<file path="src/rtl/kmkz_pkg.sv">
// Shared definitions for the kamikaze instruction-fetch bus master.
package kmkz_pkg;

    localparam int KMKZ_XLEN       = 32;
    localparam int KMKZ_WORD_BYTES = 4;

    // One returned instruction word together with its fetch address and bus error.
    typedef struct packed {
        logic [KMKZ_XLEN-1:0] data;
        logic [KMKZ_XLEN-1:0] addr;
        logic                 err;
    } kmkz_rentry_t;

    localparam int KMKZ_RENTRY_W = $bits(kmkz_rentry_t);

    // Clear the byte-offset bits so an address points at a whole word.
    function automatic logic [KMKZ_XLEN-1:0] kmkz_word_align(input logic [KMKZ_XLEN-1:0] a);
        return {a[KMKZ_XLEN-1:2], 2'b00};
    endfunction

endpackage

</file>
<file path="src/rtl/kmkz_ifetch_rbuf.sv">
// Response buffer: small synchronous FIFO of {data, addr, err} entries with a
// clear that wins over push and pop. A push into a full buffer is accepted only
// when a pop happens in the same cycle.
module kmkz_ifetch_rbuf
    import kmkz_pkg::*;
#(
    parameter int DEPTH = 2,
    parameter int CW    = $clog2(DEPTH + 1)
) (
    input  logic                     i_clk,
    input  logic                     i_rst,
    input  logic                     i_clear,
    input  logic                     i_push,
    input  logic [KMKZ_RENTRY_W-1:0] i_entry,
    input  logic                     i_pop,
    output logic [KMKZ_RENTRY_W-1:0] o_head,
    output logic [CW-1:0]            o_count,
    output logic                     o_empty,
    output logic                     o_full
);

    localparam int AW = (DEPTH > 1) ? $clog2(DEPTH) : 1;

    logic [KMKZ_RENTRY_W-1:0] r_mem [DEPTH];
    logic [AW-1:0]            r_wr_ptr;
    logic [AW-1:0]            r_rd_ptr;
    logic [CW-1:0]            r_count;
    logic                     w_pop;
    logic                     w_push;

    assign w_pop   = i_pop & (r_count != '0);
    assign w_push  = i_push & ((r_count != CW'(DEPTH)) | w_pop);
    assign o_head  = r_mem[r_rd_ptr];
    assign o_count = r_count;
    assign o_empty = (r_count == '0);
    assign o_full  = (r_count == CW'(DEPTH));

    // Entry storage; reset to zero so the head reads as all-zero out of reset.
    always_ff @(posedge i_clk or posedge i_rst) begin
        if (i_rst) begin
            for (int i = 0; i < DEPTH; i++) begin
                r_mem[i] <= '0;
            end
        end else if (w_push && !i_clear) begin
            r_mem[r_wr_ptr] <= i_entry;
        end
    end

    // Pointer and occupancy bookkeeping; DEPTH is a power of two so pointers wrap naturally.
    always_ff @(posedge i_clk or posedge i_rst) begin
        if (i_rst) begin
            r_wr_ptr <= '0;
            r_rd_ptr <= '0;
            r_count  <= '0;
        end else if (i_clear) begin
            r_wr_ptr <= '0;
            r_rd_ptr <= '0;
            r_count  <= '0;
        end else begin
            if (w_push) r_wr_ptr <= r_wr_ptr + AW'(1);
            if (w_pop)  r_rd_ptr <= r_rd_ptr + AW'(1);
            r_count <= r_count + CW'(w_push) - CW'(w_pop);
        end
    end

endmodule

</file>
<file path="src/rtl/kmkz_ifetch_bus.sv">
// Instruction-side bus master: issues pipelined word reads under a credit limit,
// buffers in-order responses for the fetch FIFO, and on a branch drops every
// response that belongs to the old stream.
module kmkz_ifetch_bus
    import kmkz_pkg::*;
#(
    parameter logic [31:0] RESET_ADDR = 32'h0000_0000,
    parameter int          BUF_DEPTH  = 2
) (
    input  logic        clk_i,
    input  logic        rst_i,
    input  logic        flush_i,
    input  logic [31:0] flush_addr_i,
    input  logic        accept_i,
    output logic [31:0] data_o,
    output logic [31:0] data_addr_o,
    output logic        ready_o,
    output logic        err_o,
    output logic        bus_req_o,
    output logic [31:0] bus_addr_o,
    input  logic        bus_gnt_i,
    input  logic        bus_rvalid_i,
    input  logic [31:0] bus_rdata_i,
    input  logic        bus_err_i
);

    localparam int          CW           = $clog2(BUF_DEPTH + 1);
    localparam int          SW           = CW + 2;
    localparam logic [31:0] RESET_WADDR  = {RESET_ADDR[31:2], 2'b00};

    logic [31:0]              r_fetch_addr;
    logic [31:0]              r_resp_addr;
    logic [31:0]              r_hold_addr;
    logic [CW-1:0]            r_outstanding;
    logic [CW-1:0]            r_drop_cnt;
    logic                     r_hold;
    logic                     r_hold_stale;
    logic                     r_run;

    logic                     w_ready;
    logic                     w_pop;
    logic                     w_gnt;
    logic                     w_gnt_stale;
    logic                     w_rsp_drop;
    logic                     w_rsp_keep;
    logic                     w_push;
    logic [SW-1:0]            w_used;
    logic [CW-1:0]            w_buf_count;
    logic                     w_empty;
    logic                     w_full;
    logic [KMKZ_RENTRY_W-1:0] w_head_raw;
    kmkz_rentry_t             w_head;
    kmkz_rentry_t             w_push_entry;

    // A word popped this cycle frees its slot for a request raised in the same cycle,
    // which is what sustains one word per cycle at the minimum depth.
    assign w_ready     = ~w_empty;
    assign w_pop       = accept_i & w_ready;
    assign w_used      = SW'(r_outstanding) + SW'(w_buf_count) + SW'(r_drop_cnt) - SW'(w_pop);
    assign bus_req_o   = r_hold | (r_run & (w_used < SW'(BUF_DEPTH)));
    assign bus_addr_o  = r_hold ? r_hold_addr : r_fetch_addr;
    assign w_gnt       = bus_req_o & bus_gnt_i;
    // Any request granted in a flush cycle, or held across an earlier flush, is old-stream.
    assign w_gnt_stale = r_hold ? (r_hold_stale | flush_i) : flush_i;

    assign w_rsp_drop  = bus_rvalid_i & (r_drop_cnt != '0);
    assign w_rsp_keep  = bus_rvalid_i & (r_drop_cnt == '0);
    assign w_push      = w_rsp_keep & ~flush_i & (~w_full | w_pop);

    assign w_push_entry = '{data: bus_rdata_i, addr: r_resp_addr, err: bus_err_i};
    assign w_head       = kmkz_rentry_t'(w_head_raw);
    assign data_o       = w_head.data;
    assign data_addr_o  = w_head.addr;
    assign err_o        = w_head.err;
    assign ready_o      = w_ready;

    kmkz_ifetch_rbuf #(
        .DEPTH (BUF_DEPTH),
        .CW    (CW)
    ) u_rbuf (
        .i_clk   (clk_i),
        .i_rst   (rst_i),
        .i_clear (flush_i),
        .i_push  (w_push),
        .i_entry (w_push_entry),
        .i_pop   (w_pop),
        .o_head  (w_head_raw),
        .o_count (w_buf_count),
        .o_empty (w_empty),
        .o_full  (w_full)
    );

    // Keep requests low during reset; the first request follows the first edge after release.
    always_ff @(posedge clk_i or posedge rst_i) begin
        if (rst_i) r_run <= 1'b0;
        else       r_run <= 1'b1;
    end

    // Credit counters: live requests in flight and old-stream responses still to discard.
    always_ff @(posedge clk_i or posedge rst_i) begin
        if (rst_i) begin
            r_outstanding <= '0;
            r_drop_cnt    <= '0;
        end else if (flush_i) begin
            r_outstanding <= '0;
            r_drop_cnt    <= CW'(SW'(r_drop_cnt) - SW'(w_rsp_drop) + SW'(r_outstanding)
                                 - SW'(w_rsp_keep) + SW'(w_gnt));
        end else begin
            r_outstanding <= r_outstanding + CW'(w_gnt & ~w_gnt_stale) - CW'(w_rsp_keep);
            r_drop_cnt    <= r_drop_cnt + CW'(w_gnt & w_gnt_stale) - CW'(w_rsp_drop);
        end
    end

    // Next request address and the address tag for the next kept response.
    always_ff @(posedge clk_i or posedge rst_i) begin
        if (rst_i) begin
            r_fetch_addr <= RESET_WADDR;
            r_resp_addr  <= RESET_WADDR;
        end else if (flush_i) begin
            r_fetch_addr <= kmkz_word_align(flush_addr_i);
            r_resp_addr  <= kmkz_word_align(flush_addr_i);
        end else begin
            if (w_gnt && !w_gnt_stale) r_fetch_addr <= r_fetch_addr + 32'(KMKZ_WORD_BYTES);
            if (w_push)                r_resp_addr  <= r_resp_addr + 32'(KMKZ_WORD_BYTES);
        end
    end

    // Freeze a raised but ungranted request, remembering whether it predates a flush.
    always_ff @(posedge clk_i or posedge rst_i) begin
        if (rst_i) begin
            r_hold       <= 1'b0;
            r_hold_stale <= 1'b0;
            r_hold_addr  <= RESET_WADDR;
        end else begin
            r_hold       <= bus_req_o & ~bus_gnt_i;
            r_hold_stale <= bus_req_o & ~bus_gnt_i & w_gnt_stale;
            if (bus_req_o && !bus_gnt_i) r_hold_addr <= bus_addr_o;
        end
    end

endmodule

</file>
<file path="config.mk">
export PLATFORM = ihp-sg13g2
export DESIGN_NAME = kmkz_ifetch_bus
export DESIGN_NICKNAME = d
export VERILOG_FILES = /design/src/rtl/kmkz_pkg.sv /design/src/rtl/kmkz_ifetch_rbuf.sv /design/src/rtl/kmkz_ifetch_bus.sv
export SDC_FILE = /design/constraint.sdc
export NUM_CORES = 1
export LEC_CHECK = 0
export BUFFER_PORTS_ARGS = -buffer_cell sg13g2_buf_2
export CAP_MARGIN = 5
export CORE_UTILIZATION = 30
export CTS_CLUSTER_DIAMETER = 60
export DETAILED_ROUTE_END_ITERATION = 10
export GPL_TIMING_DRIVEN = 1
export MAX_ROUTING_LAYER = Metal4
export SETUP_SLACK_MARGIN = 0.3
export SLEW_MARGIN = 5
export SYNTH_ARGS = -nofsm -noshare
export SYNTH_HDL_FRONTEND = slang
export SYNTH_SLANG_ARGS = --single-unit
export TNS_END_PERCENT = 20
</file>
<file path="constraint.sdc">
create_clock -name clk_i -period 5.7 [get_ports clk_i]
set_input_delay 1.14 -clock clk_i [delete_from_list [all_inputs] [get_ports clk_i]]
set_output_delay 1.14 -clock clk_i [all_outputs]
set_load 0.01 [all_outputs]
</file>
; Word-level counts from Yosys, hierarchy flattened
; Cells that the tools add are included.
[totals]
output_inout_bits = 99
inputBits = 71
wordCells = 94
register_bits = 237
[classes]
addsub = 17
eq_ne = 2
n_mux = 19
n_bitwise = 24
n_lt_le_gt_ge = 4
n_reduce_logical = 15
[op_table]
columns = op, n
row1 = $mux 65, 4
row2 = $mux 32, 5
row3 = $bwmux 130, 1
row4 = $demux 65 s1, 1
row5 = $add 32x3->32 const B, 2
row6 = $and 1x1->1, 12
row7 = $reduce_bool 2->1, 6
row8 = $sub 2x1->2, 5
row9 = $add 2x1->2, 3
row10 = $mux 2, 3
row11 = $not 1->2, 3
row12 = $mux 1, 5
row13 = $add 2x2->2, 2
row14 = $add 3x2->4, 1
row15 = $ge 2x2->1 const B, 2
row16 = $logic_and 1x1->1, 4
row17 = $logic_not 2->1, 2
row18 = $lt 4x2->1 const B, 1
row19 = $not 1->1, 4
row20 = $or 1x1->1, 4
row21 = $sub 4x1->4, 1
row22 = $add 2x2->3, 1
row23 = $logic_not 1->1, 3
row24 = $add 1x1->1 const B, 2
row25 = other kinds (4), 4

; Depth between registers and ports, before layout
; Gate-level depths: netlist of the first run.
[logic_depth]
ltp_word = 12
depth_mapped = 11
ltp_nobuf = 7

; Hierarchy
; A second synthesis of the first run with hierarchy kept.
[hier_totals]
hier_cells = 900
area_unflattened_um2 = 20704.0
[by_module_without_submodules]
columns = mod, cells_per_inst, area_per_inst_um2, seq_area_each_um2, instances
row1 = kmkz_ifetch_rbuf, 379, 10715.8, 6564.5, 1
row2 = kmkz_ifetch_bus, 521, 9988.2, 4849.9, 1

; Worst setup path after synthesis of the first run
; OpenSTA, ideal clock, no wires.
[synth_timing]
path_type = input port to output port
from = input accept_i
to = output bus_req_o
path_buffers = 2
stages = 6
required_time_ns = 4.560
t_arrival_ns = 1.734
setup_slack_ns = 2.826
cell_sequence = buf_1 -> nor3_1 -> o21ai_1 -> buf_2 -> a21oi_1 -> inv_1
[synth_between]
elab_chain_len = 5
[synth_rtl]
columns = element, line
row1 = "start, declared", kmkz_ifetch_bus.sv:14  ; input logic accept_i,
row2 = $and 1x1->1, kmkz_ifetch_bus.sv:58  ; assign w_pop = accept_i & w_ready;
row3 = $sub 4x1->4, kmkz_ifetch_bus.sv:59  ; assign w_used = SW'(r_outstanding) + SW'(w_buf_count) + SW'(r_drop_cnt) - SW'(w_pop);
row4 = $lt 4x2->1, kmkz_ifetch_bus.sv:60  ; assign bus_req_o = r_hold | (r_run & (w_used < SW'(BUF_DEPTH)));
row5 = $and 1x1->1, kmkz_ifetch_bus.sv:60
row6 = $or 1x1->1, kmkz_ifetch_bus.sv:60
row7 = "end, declared", kmkz_ifetch_bus.sv:19  ; output logic bus_req_o,
; No other way between the ends.

; Worst setup path in the final report of the first run
[layout_timing]
from = input bus_rvalid_i
to = register u_rbuf.r_mem[98] (netlist bit)
[layout_between]
elab_chain_len = 5
[layout_rtl]
columns = element, line
row1 = "start, declared", kmkz_ifetch_bus.sv:22  ; input logic bus_rvalid_i,
row2 = $and 1x1->1, kmkz_ifetch_bus.sv:67  ; assign w_rsp_keep = bus_rvalid_i & (r_drop_cnt == '0);
row3 = $and 1x1->1 (2 in a row), kmkz_ifetch_bus.sv:68  ; assign w_push = w_rsp_keep & ~flush_i & (~w_full | w_pop);
row4 = $and 1x1->1, kmkz_ifetch_rbuf.sv:32  ; assign w_push = i_push & ((r_count != CW'(DEPTH)) | w_pop);
row5 = $logic_and 1x1->1, kmkz_ifetch_rbuf.sv:44  ; end else if (w_push && !i_clear) begin
row6 = "end signal, assigned by index", kmkz_ifetch_rbuf.sv:45  ; r_mem[r_wr_ptr] <= i_entry;
row7 = "end, declared", kmkz_ifetch_rbuf.sv:24  ; logic [KMKZ_RENTRY_W-1:0] r_mem [DEPTH];
; No other way between the ends.
; A chain may end at the register's enable or synchronous reset.

==> results of run 1 <==
critical path: stages:
cell and delay (ns):
buf_2 0.10, nand2b_2 0.11, nand2b_1 0.31, nor4_1 0.71
buf_1 0.30, buf_1 0.23, buf_1 0.26, mux2_1 0.21
final cells by class:
type | instances | area (sq um) | share of cell area, %
repair buffers | 272 | 2275 | 9.074
inverters | 21 | 116.1 | 0.4631
multi-input cells | 696 | 9146 | 36.48
clock buffers | 55 | 2234 | 8.907
flip-flops and latches | 229 | 11220 | 44.74
clock inverters | 9 | 63.50 | 0.2533
tie cells | 3 | 21.77 | 0.08683
per-layer routing:
metal   vias to the layer above  GRT usage (%)  part of all wire [%]
Metal5                        -              -                     0
Metal4                        0              0                  0.91
Metal1                     4323              -                     -
Metal2                     3805          13.92                    50
Metal3                       98          10.80                    49
final timing paths:
check / slack, ns / endpoint / from
setup / recovery: 2.50 / u_rbuf.r_mem[98]$_DFFE_PP0P_ / bus_rvalid_i
hold / removal: 0.27 / r_hold_addr[1]$_DFFE_PP0P_ / r_hold_addr[1]$_DFFE_PP0P_
min in group asynchronous: 1.21 / u_rbuf.r_mem[69]$_DFFE_PP0P_ / rst_i
hold reg to reg: 0.27 / r_hold_addr[1]$_DFFE_PP0P_ / r_hold_addr[1]$_DFFE_PP0P_
max in group asynchronous: 3.25 / u_rbuf.r_mem[31]$_DFFE_PP0P_ / rst_i
setup reg to reg: 3.24 / u_rbuf.r_mem[98]$_DFFE_PP0P_ / r_drop_cnt[0]$_DFF_PP0_
where the power goes:
group | internal [uW] | switching, uW
clock | 1250 | 552
sequential | 2990 | 229
combinational | 783 | 602
total | 5030 | 1380
per-stage QoR:
| step | setup slack [ns] | hold slack [ns] | cells | utilization (%) |
|---|---|---|---|---|
| 2_1_floorplan | 0.4776 | 0.2487 | 1041 | - |
| 3_3_place_gp | 2.179 | 0.2648 | 1221 | 32.20 |
| 3_5_place_dp | 2.113 | 0.2667 | 1221 | 32.20 |
| 4_1_cts | 2.491 | 0.2742 | 1285 | 35.45 |
| 5_1_grt | 2.335 | 0.2880 | 1285 | 35.45 |
| 6_report | 2.505 | 0.2728 | 1285 | 35.45 |
Yosys cell counts (all sizes together):
cell / n / share of area (%)
nand4: 18 / 0.91
o21ai: 25 / 1.1
xor2: 8 / 0.54
mux2: 271 / 23
xnor2: 20 / 1.3
dfrbpq: 229 / 52
inv: 21 / 0.54
a21o: 7 / 0.41
tielo: 1 / 0.034
buf: 92 / 4.9
nor3: 49 / 2.2
nand2: 24 / 0.81
nand3: 28 / 1.2
and2: 19 / 0.80
and3: 12 / 0.71
a221oi: 8 / 0.54
nand3b: 1 / 0.059
and4: 19 / 1.3
nand2b: 20 / 0.87
nor2b: 14 / 0.59
a22oi: 1 / 0.050
nor2: 56 / 1.9
tiehi: 1 / 0.034
nor4: 19 / 1.1
a21oi: 49 / 2.1
or2: 28 / 1.2
registers in the layout, summed over array words and instances, names as in the netlist, 2 cells and up:
register and count:
u_rbuf.r_mem 126, r_hold_addr 32, r_fetch_addr 30, r_resp_addr 30, r_drop_cnt 2, r_outstanding 2
u_rbuf.o_count 2
kinds of logic after synthesis:
| family | after synthesis | share of synthesized area, % |
|---|---|---|
| other | 2 | 0.06732 |
| buffers and inverters | 113 | 5.486 |
| muxes | 271 | 22.80 |
| AOI/OAI and AO/OA | 90 | 4.140 |
| DFF | 229 | 52.03 |
| and+or+nand+nor | 307 | 13.59 |
| xor gates and xnor gates | 28 | 1.885 |
layout by cell type (no fill, tap or decap), drive strengths merged:
master,Yosys,layout
buf,92,327
mux2,271,271
dfrbpq,229,229
nor2,56,56
a21oi,49,49
nor3,49,49
inv,21,30
nand3,28,28
or2,28,28
o21ai,25,25
nand2,24,24
xnor2,20,20
nand2b,20,20
and2,19,19
and4,19,19
nor4,19,19
nand4,18,18
nor2b,14,14
and3,12,12
xor2,8,8
a221oi,8,8
a21o,7,7
tielo,1,2
a22oi,1,1
nand3b,1,1
tiehi,1,1
==> results.py, run 1 <==
metrics = {
    "worst_setup_path": {
        "cp_data_arrival_time_ns": 3.39,
        "worstPathRequired_ns": 5.89,
        "startpoint_type": "input pin",
        "end_kind": "flip-flop",
        "path_class": "input pin to flip-flop",
        "reg2regPathDepth": 7,
        "crit_path_max_fanout": 8,
    },
    "cells_and_area": {
        "drive_gt1_share_pct": 18.75,
        "diodes": 0,
        "fill_cells": 4360,
        "areaGrowthSynthToFinish_pct": 16.29,
        "nets": 1337,
        "stdcell_area_sq_um": 25080,
    },
    "die": {
        "dieArea_sq_um": 91870,
        "start_util_pct": 30.48,
        "die_h_microns": 303.1,
        "design.core.area_sq_um": 70740,
        "row_count": 70,
        "die_x_microns": 303.1,
        "tapCellCount": 0,
        "io_pins": 170,
    },
    "drt": {
        "drtIter0Drc": 438,
        "vias_per_cell": 6.402,
        "drt.antenna.violating_nets": 0,
        "routed_wl_microns": 43410,
        "drcViolationCount": 0,
        "wl_metal3_microns": 21190,
        "wl_per_cell_microns": 33.78,
        "metal4_length_microns": 393,
        "num_vias": 8226,
        "metal2Wirelength_microns": 21830,
        "firstDrtPassIters": 4,
    },
    "clock_tree": {
        "root_buffer": "buf_8",
        "cts.sinks": 229,
        "postCtsSetupRepairBufs": 0,
        "cts_tree": "done",
        "htree_levels": 3,
        "clk_pin_slew_ns": 0.03,
        "clk_latency_ns": 0.31,
        "cts-buffers-inserted": 43,
        "cts_buffer_depth": 3,
        "holdBufCountCts": 0,
        "cts-resized-gates": 0,
    },
    "placement": {
        "port_buffers": 165,
        "dpl_cell_area_sq_um": 22780,
        "hpwl_microns": 34030,
        "globalplace.congestion": 0.6618,
    },
    "timing": {
        "min_period_ns": 3.195,
        "finalSetupViolations": 0,
        "rsz0062_at_grt": "false",
        "skew_ns": 0.01036,
        "fin_tns_setup_ns": 0,
        "slew-limit-headroom_pct": 68.77,
        "final.period_utilization_pct": 56.06,
        "worst_pin_slew_ns": 0.7830,
        "slew_viol_final": 0,
        "max_freq_ghz": 0.3130,
        "drv_fanout": 0,
        "hold_viol": 0,
    },
    "global_route": {
        "grt_antenna_before_repair": 0,
        "grt_pass1_wl_microns": 65970,
        "overflow": 0,
        "track_usage_pct": 8.447,
        "grt_max_degree": 9,
        "grt_pass1_vias": 9163,
    },
    "worst_hold_path": {
        "hold_class": "flip-flop to flip-flop",
        "holdPathStages": 2,
    },
    "synthesis": {
        "avgSynthCellArea_sq_um": 20.73,
        "yosys_warnings": 1,
        "yosysSeqAreaShare_pct": 52.03,
        "ys_ff_latch": 229,
        "syn_inst": 1040,
        "netlist_area_sq_um": 21560,
        "synth_cell_type_count": 38,
    },
    "power": {
        "p_total_uw": 6411,
        "leakage_uw": 3.033,
        "irDropWorstVdd_v": 0.002798,
        "power_density_nw_per_um2": 255.7,
    },
    "run_status": {
        "outcome": "finished clean",
    },
    "job": {
        "drv_cap": 0,
    },
}
No activity file was read; power rests on OpenSTA's default activity.
==> run 2: changes to the inputs <==
==> constraint.sdc (replaced) <==
create_clock -name clk_i -period 3.2 [get_ports clk_i]
set_input_delay 0.64 -clock clk_i [delete_from_list [all_inputs] [get_ports clk_i]]
set_output_delay 0.64 -clock clk_i [all_outputs]
set_load 0.01 [all_outputs]
==> run 2 against run 1 <==
  * Count of clock-buffer cells in the layout up 3
  * Sequential share of layout area down 0.28 points
  * Routed wire length up 1.9%
  * Setup slack worse by 1.5 ns
  * Final cell count up 0.62%
  * Combinational power up 80%
  * Worst hold slack worse by 0.0069 ns
  * Cell area up 0.63%
  * Highest routed layer unchanged
  * Critical path type is now flip-flop to output port
  * Utilization up 0.22 points
  * Power up 79%
  * Global-route usage up 0.19 points
==> results.py, run 2 (same netlist as run 1, synthesis figures left out) <==
metrics = {
    "timing": {
        "finalWorstSetupSlack_ns": 1.002,
        "fin_tns_setup_ns": 0,
        "slew_viol_final": 0,
        "final.period_utilization_pct": 68.70,
        "drv_fanout": 0,
        "skew_ns": 0.007468,
        "rsz0062_at_grt": "false",
        "finalSetupViolations": 0,
        "slew-limit-headroom_pct": 83.18,
        "worst_pin_slew_ns": 0.4217,
        "hold_viol": 0,
        "min_period_ns": 2.198,
        "max_freq_ghz": 0.4549,
    },
    "worst_setup_path": {
        "end_kind": "output port",
        "path_class": "flip-flop to output port",
        "cp_slowest_cell": "o21ai_1",
        "max_stage_delay_ns": 0.32,
        "crit-reg2reg-launch": "r_drop_cnt[1]$_DFF_PP0_",
        "cp_data_arrival_time_ns": 1.56,
        "r2r_slack_ns": 1.18,
        "crit_cells": 6,
        "worstPathRequired_ns": 2.56,
        "r2r-end": "r_hold_addr[29]$_DFFE_PP0P_",
        "path_delay_family": "compound AO/OA/AOI/OAI gates",
        "worstSetupStartpoint": "r_drop_cnt[1]$_DFF_PP0_",
        "path_cells": "nor2_2 -> nand4_1 -> o21ai_1 -> a21oi_1 -> inv_1 -> buf_2",
        "critPathBufInv": 2,
        "reg2regPathDepth": 7,
        "cp-endpoint": "bus_req_o",
        "startpoint_type": "flip-flop",
        "crit_path_max_fanout": 7,
    },
    "power": {
        "combPwrFrac_pct": 21.7,
        "p_int_uw": 9033,
        "p_total_uw": 11510,
        "power_density_nw_per_um2": 456.0,
        "seq_power_share_pct": 49.8,
        "switchingPower_uw": 2471,
        "power_frac_clock_pct": 28.4,
        "leakage_uw": 3.023,
        "switching_share_pct": 21.47,
        "irDropWorstVdd_v": 0.005521,
    },
    "clock_tree": {
        "cts-buffers-inserted": 43,
        "clk_latency_ns": 0.30,
        "cts.sinks": 229,
        "cts_tree": "done",
        "cts-resized-gates": 0,
        "root_buffer": "buf_8",
        "cts_buffer_depth": 3,
        "holdBufCountCts": 0,
        "postCtsSetupRepairBufs": 0,
        "htree_levels": 3,
        "clk_pin_slew_ns": 0.02,
    },
    "cells_and_area": {
        "largest_reg_flops": 126,
        "reg_top3": "u_rbuf.r_mem (126), r_hold_addr (32)",
        "drive_gt1_share_pct": 19.26,
        "nets": 1346,
        "largest_register": "u_rbuf.r_mem",
        "fill_cells": 4388,
        "most-common-layout-cells": "271 x mux2_1, 229 x dfrbpq_1, 172 x buf_2",
        "stdcell_area_sq_um": 25230,
        "diodes": 0,
        "final_common_cell": "mux2_1",
        "areaGrowthSynthToFinish_pct": 17.02,
    },
    "placement": {
        "place_ws_ns": 0.8835,
        "hpwl_microns": 34720,
        "globalplace.congestion": 0.6589,
        "dpl_cell_area_sq_um": 22900,
        "port_buffers": 165,
    },
    "die": {
        "tapCellCount": 0,
        "design.core.area_sq_um": 70740,
        "die_x_microns": 303.1,
        "row_count": 70,
        "die_h_microns": 303.1,
        "start_util_pct": 30.48,
        "io_pins": 170,
        "dieArea_sq_um": 91870,
    },
    "drt": {
        "drcViolationCount": 0,
        "drt.antenna.violating_nets": 0,
        "firstDrtPassIters": 4,
        "wl_per_cell_microns": 34.21,
        "num_vias": 8399,
        "drtIter0Drc": 353,
        "routed_wl_microns": 44240,
        "vias_per_cell": 6.496,
    },
    "global_route": {
        "grt_pass1_wl_microns": 67140,
        "overflow": 0,
        "grt_max_degree": 9,
        "grt_antenna_before_repair": 0,
        "grt_pass1_vias": 9255,
        "track_usage_pct": 8.634,
    },
    "worst_hold_path": {
        "hold_class": "flip-flop to flip-flop",
    },
    "job": {
        "drv_cap": 0,
    },
    "run_status": {
        "outcome": "finished clean",
    },
}
-- run 2: cell types whose count changed in the layout (fill, tap and decap cells not counted), sizes merged --
cell	before	now
inv	30	26
buf	327	339
-- run 2: worst min path at each step --
stage                                     startpoint                    endpoint  slack (ns)  cells after the start
after floorplan           r_hold_addr[0]$_DFFE_PP0P_  r_hold_addr[0]$_DFFE_PP0P_        0.25                      2
after global placement    r_hold_addr[0]$_DFFE_PP0P_  r_hold_addr[0]$_DFFE_PP0P_        0.26                      2
after detailed placement  r_hold_addr[1]$_DFFE_PP0P_  r_hold_addr[1]$_DFFE_PP0P_        0.26                      2
after CTS                 r_hold_addr[1]$_DFFE_PP0P_  r_hold_addr[1]$_DFFE_PP0P_        0.27                      2
after global routing      r_hold_addr[1]$_DFFE_PP0P_  r_hold_addr[1]$_DFFE_PP0P_        0.29                      2
final                     r_hold_addr[1]$_DFFE_PP0P_  r_hold_addr[1]$_DFFE_PP0P_        0.27                      2
-- run 2: area by class of cell --
cell class / count / area, sq um / area share, %
Clock buffer: 58 / 2304 / 9.132
Inverter: 21 / 117.9 / 0.4674
Multi-Input combinational cell: 696 / 9146 / 36.25
Tie cell: 3 / 21.77 / 0.08629
Clock inverter: 5 / 32.66 / 0.1294
Timing Repair Buffer: 281 / 2391 / 9.477
Sequential cell: 229 / 11220 / 44.46
-- run 2: power groups by stage --
stage | combinational, uW | sequential, uW | clock, uW
detailed placement | 2530 | 5770 | 0
global placement | 2510 | 5730 | 0
floorplan | 1810 | 5620 | 0
CTS | 2560 | 5740 | 3300
global route | 2760 | 5830 | 3410
finish | 2500 | 5730 | 3270
-- run 2: tightest hold or removal path, cell delays in order, from the launching register on --
cell and delay, ns:
dfrbpq_1 0.16, inv_1 0.04, a21oi_1 0.03
-- run 2: stage by stage --
| step | std cells | hold WS [ns] | util (%) |
|---|---|---|---|
| floorplan | 1041 | 0.2487 | - |
| global placement | 1230 | 0.2611 | 32.36 |
| detailed placement | 1230 | 0.2612 | 32.36 |
| CTS | 1293 | 0.2693 | 35.67 |
| global route | 1293 | 0.2896 | 35.67 |
| finish | 1293 | 0.2660 | 35.67 |
-- run 2: layer usage --
metal   wire length [microns]  global-route usage, %  share of wire [%]  vias up
Metal3                  21390                  10.76                 48      159
Metal2                  21550                  14.26                 49     3887
Metal4                   1299                 0.3180                2.9        0
Metal1                      -                      -                  -     4353
Metal5                      0                      -                  0        -
==> run 3: changes to the inputs <==
==> constraint.sdc (replaced) <==
create_clock -name clk_i -period 2.1 [get_ports clk_i]
set_input_delay 0.42 -clock clk_i [delete_from_list [all_inputs] [get_ports clk_i]]
set_output_delay 0.42 -clock clk_i [all_outputs]
set_load 0.01 [all_outputs]
==> run 3 against run 2 <==
  * Via count rose by 1.5%
  * Largest cell class unchanged
  * Register-to-register slack got worse by 0.79 ns
  * Setup slack got worse by 0.66 ns
  * Critical path depth did not move
  * Cell area rose by 1.2%
  * Largest power group unchanged
  * Worst hold slack got worse by 0.0016 ns
==> results.py, run 3 (same netlist as run 1, synthesis figures left out) <==
metrics = {
    "timing": {
        "rsz0062_at_grt": "true",
        "slew-limit-headroom_pct": 87.46,
        "fin_tns_setup_ns": 0,
        "hold_viol": 0,
        "max_freq_ghz": 0.5689,
        "skew_ns": 0.009042,
        "slew_viol_final": 0,
        "whs_ns": 0.2643,
        "worst_pin_slew_ns": 0.3144,
        "final.period_utilization_pct": 83.70,
        "drv_fanout": 0,
        "min_period_ns": 1.758,
        "finalSetupViolations": 0,
    },
    "power": {
        "p_total_uw": 17520,
        "combPwrFrac_pct": 22.3,
        "p_int_uw": 13740,
        "seq_power_share_pct": 49.9,
        "switchingPower_uw": 3772,
        "power_frac_clock_pct": 27.8,
        "irDropWorstVdd_v": 0.006714,
        "switching_share_pct": 21.53,
        "power_density_nw_per_um2": 686.0,
        "leakage_uw": 3.016,
    },
    "placement": {
        "hpwl_microns": 35100,
        "port_buffers": 165,
        "globalplace.congestion": 0.6374,
    },
    "clock_tree": {
        "cts_tree": "done",
        "clk_pin_slew_ns": 0.03,
        "root_buffer": "buf_8",
        "cts_buffer_depth": 3,
        "clk_latency_ns": 0.30,
        "cts-buffers-inserted": 42,
        "cts.sinks": 229,
        "htree_levels": 3,
    },
    "job": {
        "drv_cap": 0,
    },
    "worst_setup_path": {
        "critPathBufInv": 2,
        "worstPathRequired_ns": 1.68,
        "path_class": "flip-flop to output port",
        "end_kind": "output port",
        "path_delay_family": "compound AO/OA/AOI/OAI gates",
        "path_cells": "a22oi_1 -> o21ai_1 -> nand2_1 -> a21oi_2 -> inv_1 -> buf_2",
        "cp_data_arrival_time_ns": 1.34,
        "crit_path_max_fanout": 7,
        "startpoint_type": "flip-flop",
        "cp_slowest_cell": "dfrbpq_1",
        "max_stage_delay_ns": 0.26,
    },
    "drt": {
        "wl_per_cell_microns": 33.88,
        "routed_wl_microns": 44620,
        "drtIter0Drc": 380,
        "drcViolationCount": 0,
        "num_vias": 8524,
        "metal2Wirelength_microns": 22090,
        "wl_metal3_microns": 21870,
        "metal4_length_microns": 663,
        "top_layer_used": "Metal4",
        "drt.antenna.violating_nets": 0,
        "firstDrtPassIters": 4,
        "vias_per_cell": 6.472,
    },
    "global_route": {
        "grt_max_degree": 9,
        "grt_pass1_wl_microns": 66900,
        "track_usage_pct": 8.591,
        "grt_antenna_before_repair": 0,
        "grt_pass1_vias": 9268,
        "overflow": 0,
    },
    "die": {
        "io_pins": 170,
        "die_h_microns": 303.1,
        "start_util_pct": 30.48,
        "tapCellCount": 0,
        "row_count": 70,
        "design.core.area_sq_um": 70740,
        "dieArea_sq_um": 91870,
        "die_x_microns": 303.1,
    },
    "cells_and_area": {
        "nets": 1370,
        "final_common_cell": "mux2_1",
        "drive_gt1_share_pct": 20.73,
        "most-common-layout-cells": "271 x mux2_1, 228 x dfrbpq_1, 183 x buf_2",
        "diodes": 0,
        "largest_register": "u_rbuf.r_mem",
        "areaGrowthSynthToFinish_pct": 18.42,
        "largest_reg_flops": 126,
        "reg_top3": "u_rbuf.r_mem (126), r_hold_addr (32)",
    },
    "worst_hold_path": {
        "hold_class": "flip-flop to flip-flop",
    },
    "run_status": {
        "outcome": "finished clean",
    },
}
run 3: cell types whose count changed in the layout (fill, tap and decap cells not counted), moves of 2 or more:
cell   delta
buf_8     +5
buf_1     +4
buf_4     +2
inv_2     +3
buf_2    +11
run 3: power groups by stage:
stage	Clock, uW	Sequential (uW)	Combinational [uW]
finish	4870	8750	3910
global route	5080	8900	4280
CTS	4900	8760	3980
detailed placement	0	8800	3920
global placement	0	8750	3890
floorplan	0	8540	2770
run 3: cell type report:
type | count | area, sq um
clock buffer | 55 | 2234
clock inverter | 7 | 45.36
fill | 4330 | 45210
inverter | 21 | 121.6
multi-input combinational | 696 | 9154
sequential | 229 | 11220
tie | 3 | 21.77
timing repair buffer | 306 | 2738
run 3: routing by layer:
layer	vias to the layer above	global-route usage [%]
Metal1	4398	-
Metal3	114	10.87
Metal4	0	0.01843
Metal5	-	-
Metal2	4012	14.27
run 3: per-stage QoR:
stage | setup slack (ns) | cells | instance area, sq um | utilization, %
4_1_cts | 0.2594 | 1315 | 25510 | 36.06
3_5_place_dp | 0.1755 | 1251 | 23210 | 32.81
6_report | 0.3423 | 1317 | 25530 | 36.09
2_1_floorplan | 0.4651 | 1041 | 21580 | -
3_3_place_gp | 0.1943 | 1251 | 23210 | 32.81
5_1_grt | 0.2218 | 1317 | 25530 | 36.09
run 3: worst register-to-register path, stage delays in order, from the launching register on:
cell and delay [ns]:
dfrbpq_1 0.24, nor2_2 0.11, nand4_1 0.13, o21ai_1 0.24
buf_1 0.17, a21o_2 0.20, buf_8 0.11, buf_1 0.10
nand2_1 0.08, a221oi_1 0.18
run 3: timing repair:
item / in CTS / in global routing
hold buffers: 0 / 0
setup buffers: 2 / 2
endpoints found under the hold margin: 0 / 0
resized for setup: 2 / 4
pin swaps: 1 / 1
setup endpoints to repair: 15 / 70
run 3: worst paths after layout:
check | start | to | slack [ns] | cells past startpoint
setup / recovery | r_drop_cnt[1]$_DFF_PP0_ | bus_req_o | 0.34 | 6
hold / removal | r_hold_addr[1]$_DFFE_PP0P_ | r_hold_addr[1]$_DFFE_PP0P_ | 0.26 | 2
setup reg to reg | r_drop_cnt[1]$_DFF_PP0_ | r_fetch_addr[4]$_DFFE_PP0P_ | 0.39 | 9
hold reg to reg | r_hold_addr[1]$_DFFE_PP0P_ | r_hold_addr[1]$_DFFE_PP0P_ | 0.26 | 2
max in group asynchronous | rst_i | u_rbuf.r_mem[3]$_DFFE_PP0P_ | 1.09 | 5
min in group asynchronous | rst_i | u_rbuf.r_mem[39]$_DFFE_PP0P_ | 0.51 | 3
